### config.mk
export PLATFORM = asap7
export DESIGN_NAME = instr_fetch_unit
export DESIGN_NICKNAME = d
export VERILOG_FILES = /design/src/rtl/instr_fetch_unit.sv
export SDC_FILE = /design/constraint.sdc
export NUM_CORES = 1
export LEC_CHECK = 0
export BUFFER_PORTS_ARGS = -buffer_cell BUFx2_ASAP7_75t_R
export CAP_MARGIN = 20
export CORE_UTILIZATION = 52
export CORNER = TC
export DETAILED_ROUTE_END_ITERATION = 10
export GPL_TIMING_DRIVEN = 1
export PLACE_DENSITY = 0.87
export SYNTH_ARGS = -nofsm -noshare
export SYNTH_HDL_FRONTEND = slang
export SYNTH_SLANG_ARGS = --single-unit
### constraint.sdc
# times in ps, capacitances in fF
create_clock -name clk -period 240 [get_ports clk]
set_input_delay 12 -clock clk [delete_from_list [all_inputs] [get_ports clk]]
set_output_delay 12 -clock clk [all_outputs]
set_load 2 [all_outputs]
### src/rtl/instr_fetch_unit.sv
// Program counter and fetch sequencer for the 8-bit instruction memory.
// Optional accepted-instruction counter (fetch_count) enabled by FETCH_PERF_EN.
module instr_fetch_unit #(
    parameter logic [7:0] RESET_PC    = 8'h00,
    parameter logic [7:0] HALT_OPCODE = 8'hFF,
    parameter int         OPERAND_BIT = 7
) (
    input  logic       clk,
    input  logic       rst_n,
    output logic       imem_read,
    output logic [7:0] imem_addr,
    input  logic [7:0] imem_data,
    output logic       instr_valid,
    input  logic       instr_ready,
    output logic [7:0] instr_opcode,
    output logic [7:0] instr_operand,
    output logic [7:0] instr_pc,
    input  logic       branch_taken,
    input  logic [7:0] branch_target,
    output logic       halted
`ifdef FETCH_PERF_EN
    ,
    output logic [15:0] fetch_count
`endif
);

    // state     | meaning
    // FETCH_OP  | read opcode byte at pc
    // FETCH_ARG | read operand byte at pc
    // HOLD      | instruction presented, waiting for decoder accept
    // HALTED    | HALT delivered, fetch stopped until a branch
    typedef enum logic [1:0] {
        FETCH_OP  = 2'd0,
        FETCH_ARG = 2'd1,
        HOLD      = 2'd2,
        HALTED    = 2'd3
    } state_t;

    state_t     state_q, state_d;
    logic [7:0] pc_q, pc_d;
    logic [7:0] opcode_q, opcode_d;
    logic [7:0] operand_q, operand_d;
    logic [7:0] ipc_q, ipc_d;
    logic       accept;

    assign accept = (state_q == HOLD) && instr_ready;

    always_ff @(posedge clk or negedge rst_n) begin
        if (!rst_n) begin
            state_q   <= FETCH_OP;
            pc_q      <= RESET_PC;
            opcode_q  <= 8'h00;
            operand_q <= 8'h00;
            ipc_q     <= 8'h00;
        end else begin
            state_q   <= state_d;
            pc_q      <= pc_d;
            opcode_q  <= opcode_d;
            operand_q <= operand_d;
            ipc_q     <= ipc_d;
        end
    end

    always_comb begin
        state_d   = state_q;
        pc_d      = pc_q;
        opcode_d  = opcode_q;
        operand_d = operand_q;
        ipc_d     = ipc_q;
        case (state_q)
            FETCH_OP: begin
                opcode_d = imem_data;
                ipc_d    = pc_q;
                pc_d     = pc_q + 8'd1;
                if (imem_data[OPERAND_BIT]) begin
                    state_d = FETCH_ARG;
                end else begin
                    operand_d = 8'h00;
                    state_d   = HOLD;
                end
            end
            FETCH_ARG: begin
                operand_d = imem_data;
                pc_d      = pc_q + 8'd1;
                state_d   = HOLD;
            end
            HOLD: begin
                if (accept) begin
                    state_d = (opcode_q == HALT_OPCODE) ? HALTED : FETCH_OP;
                end
            end
            HALTED: begin
                state_d = HALTED;
            end
            default: state_d = FETCH_OP;
        endcase
        // Redirect wins over everything; an accept in the same cycle still completes.
        if (branch_taken) begin
            pc_d    = branch_target;
            state_d = FETCH_OP;
        end
    end

    assign imem_addr     = pc_q;
    assign imem_read     = (state_q == FETCH_OP) || (state_q == FETCH_ARG);
    assign instr_valid   = (state_q == HOLD);
    assign halted        = (state_q == HALTED);
    assign instr_opcode  = opcode_q;
    assign instr_operand = operand_q;
    assign instr_pc      = ipc_q;

`ifdef FETCH_PERF_EN
    logic [15:0] count_q, count_d;

    always_comb begin
        count_d = count_q;
        if (accept && (count_q != 16'hFFFF)) begin
            count_d = count_q + 16'd1;
        end
    end

    always_ff @(posedge clk or negedge rst_n) begin
        if (!rst_n) begin
            count_q <= 16'h0000;
        end else begin
            count_q <= count_d;
        end
    end

    assign fetch_count = count_q;
`endif

endmodule

==> results of run 1 <==
[where the power goes]
part / leakage [uW] / switching (uW) / internal, uW
logic: 0.0155 / 88.5 / 84.4
clock network: 0.000580 / 50.9 / 35.2
registers: 0.00578 / 15.4 / 168
[final timing paths]
path	slack [ps]	from	to	cells past startpoint
min in group clk	6	imem_data[2]	instr_operand[2]	3
worst max-delay path	10	state_q[1]	halted	3
worst min-delay path	5	rst_n	imem_addr[7]	3
worst min register to register	68	instr_operand[3]	instr_operand[3]	2
max in group asynchronous	157	rst_n	instr_pc[0]	4
worst max register to register	17	instr_opcode[4]	state_q[0]	4
[through the flow]
stage | power [uW] | cell area (um^2)
floorplan | 292.5 | 25.22
global placement | 346.0 | 30.90
detailed placement | 348.5 | 30.90
CTS | 439.5 | 33.40
global route | 456.9 | 33.93
finish | 442.8 | 33.93
[Yosys cell counts (all sizes together)]
master,count
XNOR2,6
AO221,1
AO21,19
OR4,4
TIEHI,1
BUF,7
OA211,2
AND4,2
OAI21,1
DFFASRHQN,34
AOI211,1
AND3,10
OA21,9
NAND2,11
AND5,1
INV,37
AO32,7
AND2,8
NOR2,4
[worst max-delay path, cell delays in order, from the launching register on]
cell	delay, ps
DFFASRHQNx1	86
BUFx3	43
NOR2x1	14
BUFx2	23
[final cells by class]
class,count,share of cell area
Clock buffer,6,0.01590
Inverter,37,0.04856
Multi-Input combinational cell,86,0.2553
Sequential cell,34,0.3799
Tap cell,48,0.04125
Tie cell,34,0.04383
Timing Repair Buffer,98,0.2153
[cells by family (layout without fill, tap and decap cells)]
kind of cell	after synthesis	after routing	share of synthesized area
and+or+nand+nor	40	40	0.1521
other	1	34	0.001839
AOI/OAI and AO/OA	40	40	0.1717
xor gates and xnor gates	6	6	0.04047
buffers and inverters	44	141	0.09197
DFF	34	34	0.5420
[per-layer routing]
metal / track usage / vias up / part of all wire
M7: 0 / - / 0
M5: 0.04489 / 0 / 0.075
M2: 0.1775 / 1033 / 0.30
M6: 0 / 0 / 0
M1: - / 759 / -
M3: 0.1683 / 196 / 0.49
M4: 0.03110 / 50 / 0.14
[timing repair]
action,CTS,global route
setup endpoints to repair,0,1
setup buffers,0,1
hold buffers,27,6
endpoints found under the hold margin,60,6
gates resized for setup,0,0
[sequential cells by signal, indices dropped and copies added, names as in the netlist]
signal and cells:
state_q 2, instr_operand 8, instr_opcode 8, imem_addr 8, instr_pc 8
==> impl_results.md, run 1 <==
* Dpl hpwl at 369.6 um
* Gate Count Post-Synth at 165
* TritonCTS clock tree: done
* Crit path arrival time at 218 ps
* Post-layout util at 0.7819
* Port Buffers at 54
* Detailed Routing Iterations Pass 1 at 4
* Drt total wl at 548 um
* Area delta synth->final at 42.67%
* Filler cells at 203
* Achievable frequency at 4.355 GHz
* Distinct cell type count of the synthesized netlist at 21
* Area of the multi-input gates at 8.661 um^2
* Post-synthesis sequential area ratio at 0.5420
* Main area contributors after synthesis: DFFASRHQNx1 54%, AO21x1 7.0%, INVx1 6.4%
* Vias per cell at 5.942
* Dpl ws at 17.60 ps
* Commonest non-fill, non-tap cell in the layout: BUFx2
* Final ANT Viol Nets at 0
* Most frequent cells in the layout: 92 x BUFx2, 35 x INVx1, 34 x DFFASRHQNx1, 34 x TIEHIx1, 19 x AO21x1
* Pwr per Cell Area at 13050 mW/mm^2
* RSZ-0062 raised after global routing: no
* Num CTS Buffers at 5
* FF+latch area at 12.89 um^2
* Worst skew pair latency at 51 ps
* Initial Utilization at 0.5481
* Gr usage total at 0.08566
* VDD IR max at 2963 uV
* Final Net Count at 316
* Clk buf depth at 2
* Critical path required time at 228 ps
* Final WS setup at 10.39 ps
* Iter 0 DRT Violations at 13
* Layout cell share with drive strength beyond 1 at 0.4475
* Max-cap violation count at 0
* I/O pins at 55
* Min Clock Period, post-route at 229.6 ps
* Die X at 8.762 um
* Die ar. at 76.77 um^2
* Setup TNS at 0 ps
* Vias in the first global route at 1844
* WHS at 5.093 ps
* Root buffer cell: BUFx2
* Final Skew at 4.786 ps
* Synthesized cell area at 23.78 um^2
* Pleak at 0.02184 uW
* Yosys top cell area share at 0.5420
* Max-slew violation count at 0
* WL/cell at 1.598 um
* CTS Sinks at 34
* Gr ovfl total at 0
* Die Ht at 8.762 um
* Synth area leader: DFFASRHQNx1
* Critical path peak fanout at 17
* Via count at 2038
* Syn avg cell area at 0.1441 um^2
* Hold Crit Class: input pin to asynchronous set/reset pin
* Startpoint Class: register
* Placed instance count at 303
* First-pass GRT wire length at 836 um
* Slew headroom at 0.6554
* Final setup vio count at 0
* Synth Register Bits at 34
* Layout Cells excl Fill at 343
* Routed M2 length at 165 um
* Largest net degree at the start of global routing at 27
* Status: finished clean
* Gpl congestion at 0.5006
* Period utilization at 0.9567
* Actual slew at the worst max-slew pin at 110.3 ps
* CP Capture Type: primary output
* H-tree depth at 2
* WL M3 at 267 um
* Core area at 43.39 um^2
* Drt drc at 0
* # rows at 24
* M4 WL at 74 um
* Yosys warns at 1
* Clk slew on worst S/H paths at 30 ps
* Final Hold Viols at 0
* Critical setup path kind: register to primary output
* Inserted Diodes at 0
(Power assumes the default switching activity.)
==> run 2, diff against run 1 <==
--- a/config.mk
+++ b/config.mk
@@ -7,7 +7,9 @@
 export LEC_CHECK = 0
 export BUFFER_PORTS_ARGS = -buffer_cell BUFx2_ASAP7_75t_R
 export CAP_MARGIN = 20
-export CORE_UTILIZATION = 52
+export CELL_PAD_IN_SITES_DETAIL_PLACEMENT = 0
+export CELL_PAD_IN_SITES_GLOBAL_PLACEMENT = 1
+export CORE_UTILIZATION = 41
 export CORNER = TC
 export DETAILED_ROUTE_END_ITERATION = 10
 export GPL_TIMING_DRIVEN = 1
==> impl_results.md, run 2 (synthesis results as in run 1) <==
* Period utilization at 0.9330
* I/O pins at 55
* Critical setup path kind: register to primary output
* WHS at 3.927 ps
* Status: finished clean
* Port Buffers at 54
* Bufs and invs on worst path at 2
* Most frequent cells in the layout: 96 x BUFx2, 35 x INVx1, 34 x DFFASRHQNx1, 34 x TIEHIx1, 19 x AO21x1
* Worst path top cell family by delay: flip-flops
* Hold Startpoint: imem_data[7]
* WL/cell at 1.401 um
* Largest net degree at the start of global routing at 20
* Final Skew at 3.857 ps
* Seq pwr share at 0.392
* H-tree depth at 2
* Pwr per Cell Area at 13450 mW/mm^2
* Max-slew violation count at 0
* VDD IR max at 2686 uV
* Hold Path Depth at 4
* Critical path required time at 228 ps
* Hold Crit Class: input pin to register
* Startpoint Class: register
* Final Net Count at 319
* Core area at 55.11 um^2
* Clk buf depth at 2
* Worst R2R End: state_q[0]
* Die Ht at 9.615 um
* RR Startpoint: instr_opcode[4]
* Max-cap violation count at 0
* # rows at 27
* Vias per cell at 5.582
* Drt drc at 0
* Die ar. at 92.45 um^2
* TritonCTS clock tree: done
* Worst Setup SP: state_q[0]
* CTS Sinks at 34
* Final ANT Viol Nets at 0
* Setup TNS at 0 ps
* Root buffer cell: BUFx2
* Detailed Routing Iterations Pass 1 at 3
* Critical Path Max Stage Delay at 73 ps
* Placed instance count at 309
* Initial Utilization at 0.4315
* Worst skew pair latency at 50 ps
* Gr ovfl total at 0
* Commonest non-fill, non-tap cell in the layout: BUFx2
* Num CTS Buffers at 5
* Hold endpoint: instr_opcode[7]
* Dpl hpwl at 380.4 um
* Iter 0 DRT Violations at 41
* Inserted Diodes at 0
* Clk pwr share at 0.237
* Drt total wl at 496 um
* Achievable frequency at 4.466 GHz
* CP Capture Type: primary output
* Pleak at 0.02255 uW
* Psw at 155.6 uW
* Post-route cell area at 34.66 um^2
* Worst path slowest cell: DFFASRHQNx1
* Layout Cells excl Fill at 354
* Placed cell area at 31.07 um^2
* R2R Setup Slk at 17 ps
* Gpl congestion at 0.5157
* P_int at 310.4 uW
* Filler cells at 332
* Area delta synth->final at 45.74%
* First-pass GRT wire length at 817 um
* Fraction of power spent switching nets at 0.3339
* Total power at 466.0 uW
* Comb power frac at 0.371
* Slew headroom at 0.7375
* Crit path cell chain: BUFx3 > AND2x2 > BUFx2
* R2r worst-path depth at 4
* Gr usage total at 0.07082
* Layout cell share with drive strength beyond 1 at 0.4567
* Min Clock Period, post-route at 223.9 ps
* Final setup vio count at 0
* Actual slew at the worst max-slew pin at 83.99 ps
* RSZ-0062 raised after global routing: no
* Critical path peak fanout at 13
* Final Hold Viols at 0
* Die X at 9.615 um
* Via count at 1976
* Clk slew on worst S/H paths at 30 ps
* Crit path arrival time at 212 ps
* Vias in the first global route at 1848
==> run 2: timing repair <==
action | in CTS | in global routing
setup buffers | 0 | 1
hold buffers | 35 | 1
gates resized for setup | 0 | 0
endpoints found under the hold margin | 60 | 1
endpoints found under the setup margin | 0 | 1
==> run 2: worst min-delay path: stages <==
cell and delay, ps:
BUFx2 15, BUFx2 21, NAND2x1 16, OAI21x1 8
==> run 2: worst max path at each step <==
| stage | slack [ps] | cells after the start | to |
|---|---|---|---|
| 6_report | 16 | 3 | instr_valid |
| 2_1_floorplan | 16 | 4 | state_q[0] |
| 4_1_cts | 8 | 3 | halted |
| 3_5_place_dp | 19 | 4 | state_q[0] |
| 5_1_grt | 6 | 3 | instr_valid |
| 3_3_place_gp | 21 | 4 | state_q[0] |
==> run 2: per-stage QoR <==
stage	setup WS [ps]	utilization
6_report	16.07	0.6288
5_1_grt	6.219	0.6288
4_1_cts	7.597	0.6249
3_5_place_dp	18.54	0.5638
3_3_place_gp	20.70	0.5638
2_1_floorplan	16.48	-
==> run 2: layer usage <==
| metal | GRT usage | vias up | routed length, um |
|---|---|---|---|
| M1 | - | 767 | - |
| M2 | 0.1610 | 1037 | 188 |
| M3 | 0.1281 | 130 | 222 |
| M4 | 0.02600 | 42 | 52 |
| M5 | 0.03525 | 0 | 31 |
| M6 | 0 | 0 | 0 |
| M7 | 0 | - | 0 |
==> run 2: area by class of cell <==
| cell class | instances | area, um^2 | area share |
|---|---|---|---|
| tap | 54 | 1.575 | 0.04544 |
| inverter | 37 | 1.648 | 0.04754 |
| tie | 34 | 1.487 | 0.04291 |
| multi-input combinational | 86 | 8.661 | 0.2499 |
| timing repair buffer | 101 | 7.582 | 0.2188 |
| clock buffer | 8 | 0.8165 | 0.02356 |
| sequential | 34 | 12.89 | 0.3719 |
==> run 2: power by group through the flow <==
stage / sequential [uW] / clock (uW) / combinational, uW
2_1_floorplan: 188 / 0 / 105
3_3_place_gp: 187 / 0 / 160
3_5_place_dp: 188 / 0 / 160
4_1_cts: 184 / 112 / 171
5_1_grt: 184 / 117 / 182
6_report: 183 / 111 / 173
==> run 3, diff against run 2 <==
--- a/config.mk
+++ b/config.mk
@@ -9,11 +9,12 @@
 export CAP_MARGIN = 20
 export CELL_PAD_IN_SITES_DETAIL_PLACEMENT = 0
 export CELL_PAD_IN_SITES_GLOBAL_PLACEMENT = 1
-export CORE_UTILIZATION = 41
+export CORE_UTILIZATION = 44
 export CORNER = TC
 export DETAILED_ROUTE_END_ITERATION = 10
 export GPL_TIMING_DRIVEN = 1
-export PLACE_DENSITY = 0.87
+export PLACE_DENSITY = 0.92
+export RECOVER_POWER = 25
 export SYNTH_ARGS = -nofsm -noshare
 export SYNTH_HDL_FRONTEND = slang
 export SYNTH_SLANG_ARGS = --single-unit
==> constraint.sdc (replaced) <==
# times in ps, capacitances in fF
create_clock -name clk -period 280 [get_ports clk]
set_input_delay 14 -clock clk [delete_from_list [all_inputs] [get_ports clk]]
set_output_delay 14 -clock clk [all_outputs]
set_load 2 [all_outputs]
==> impl_results.md, run 3 (synthesis results as in run 1) <==
* Max-cap violation count at 0
* Max-slew violation count at 0
* Final ANT Viol Nets at 0
* Slew headroom at 0.5484
* WHS at -1.400 ps
* Crit path arrival time at 289 ps
* Clk slew on worst S/H paths at 31 ps
* Worst Setup SP: instr_opcode[7]
* Num CTS Buffers at 5
* Most frequent cells in the layout: 90 x BUFx2, 35 x INVx1, 34 x DFFASRHQNx1, 34 x TIEHIx1, 19 x AO21x1
* CP Capture Type: register
* Setup TNS at 0 ps
* First-pass GRT wire length at 815 um
* Pwr per Cell Area at 11690 mW/mm^2
* RSZ-0062 raised after global routing: no
* Min Clock Period, post-route at 254.3 ps
* Die ar. at 87.44 um^2
* Placed cell area at 30.57 um^2
* Iter 0 DRT Violations at 81
* Pleak at 0.02135 uW
* Status: finished, violations left
* TritonCTS clock tree: done
* Via count at 1927
* Period utilization at 0.9081
* Detailed Routing Iterations Pass 1 at 4
* Startpoint Class: register
* Gpl congestion at 0.5213
* Actual slew at the worst max-slew pin at 144.5 ps
* RR Startpoint: instr_opcode[7]
* Drt total wl at 493 um
* Layout Cells excl Fill at 340
* CTS Sinks at 34
* Commonest non-fill, non-tap cell in the layout: BUFx2
* Comb power frac at 0.351
* Largest net degree at the start of global routing at 35
* Seq pwr share at 0.408
* R2r worst-path depth at 5
* I/O pins at 55
* # rows at 26
* Final Net Count at 307
* Initial Utilization at 0.4647
* Area delta synth->final at 41.20%
* Post-route cell area at 33.58 um^2
* Placed instance count at 302
* Critical setup path kind: register to register
* Gr ovfl total at 0
* R2R Setup Slk at 26 ps
* Root buffer cell: BUFx2
* Drt drc at 0
* Achievable frequency at 3.933 GHz
* Die X at 9.351 um
* Worst R2R End: state_q[0]
* Dpl hpwl at 373.8 um
* Final setup vio count at 0
* Clk pwr share at 0.241
* Psw at 131.8 uW
* Gr usage total at 0.07383
* P_int at 260.6 uW
* Clk buf depth at 2
* Post-CTS resize count at 0
* Total power at 392.4 uW
* Filler cells at 287
* Die Ht at 9.351 um
* Final Hold Viols at 5
* H-tree depth at 2
* Fraction of power spent switching nets at 0.3358
* Inserted Diodes at 0
* Port Buffers at 54
* Critical path required time at 315 ps
* Critical path peak fanout at 3
* Vias per cell at 5.668
* Failing checks: hold timing
* Core area at 51.18 um^2
* VDD IR max at 2799 uV
* Final Skew at 3.954 ps
* Critical path endpoint: state_q[0]
* Hold Crit Class: input pin to asynchronous set/reset pin
* Worst skew pair latency at 52 ps
* Layout cell share with drive strength beyond 1 at 0.4340
* WL/cell at 1.450 um
* Vias in the first global route at 1844
[run 3: cell types whose count changed in the layout (fill, tap and decap cells not counted)]
| cell | delta |
|---|---|
| BUFx2 | -6 |
| BUFx6f | -1 |
| BUFx3 | -5 |
[run 3: metrics by stage]
stage / util / setup slack (ps)
after CTS: 0.6476 / 26.92
after global placement: 0.5974 / 49.30
after detailed placement: 0.5974 / 45.32
after floorplan: - / 56.48
after global routing: 0.6561 / 20.95
final: 0.6561 / 25.74
[run 3: critical path, stage by stage (launching register included)]
cell	delay, ps
DFFASRHQNx1	74
OR4x1	45
OR4x1	42
OA211x2	41
AOI211x1	15
BUFx2	22
[run 3: area by class of cell]
cell class,instances,area (um^2),area share
inverter,37,1.648,0.04907
clock buffer,8,0.8165,0.02432
tie,34,1.487,0.04429
sequential,34,12.89,0.3838
multi-input combinational,86,8.661,0.2579
timing repair buffer,89,6.561,0.1954
tap,52,1.516,0.04516
[run 3: power by group through the flow]
stage               Combinational, uW  Clock, uW  Sequential (uW)
floorplan                        90.0          0              161
global placement                  130          0              163
detailed placement                130          0              164
CTS                               137       95.1              160
global route                      145        100              162
finish                            138       94.6              160
[run 3: what timing repair did]
item	4_1_cts	5_1_grt
endpoints found under the hold margin	60	6
hold buffers	24	6
setup buffers	0	0
[run 3: worst min path at each step]
stage | start | endpoint | cells past startpoint
after global placement | branch_target[2] | imem_addr[2] | 2
after CTS | rst_n | imem_addr[5] | 2
after global routing | rst_n | instr_pc[4] | 2
after detailed placement | branch_target[2] | imem_addr[2] | 2
after floorplan | rst_n | imem_addr[0] | 0
final | rst_n | imem_addr[4] | 2
[run 3: routing by layer]
layer  global-route usage  part of all wire  wire [um]
M2                 0.1595              0.35        174
M3                 0.1328              0.46        225
M4                0.02860              0.11         52
M5                0.04552             0.081         40
M6                      0                 0          0
M7                      0                 0          0
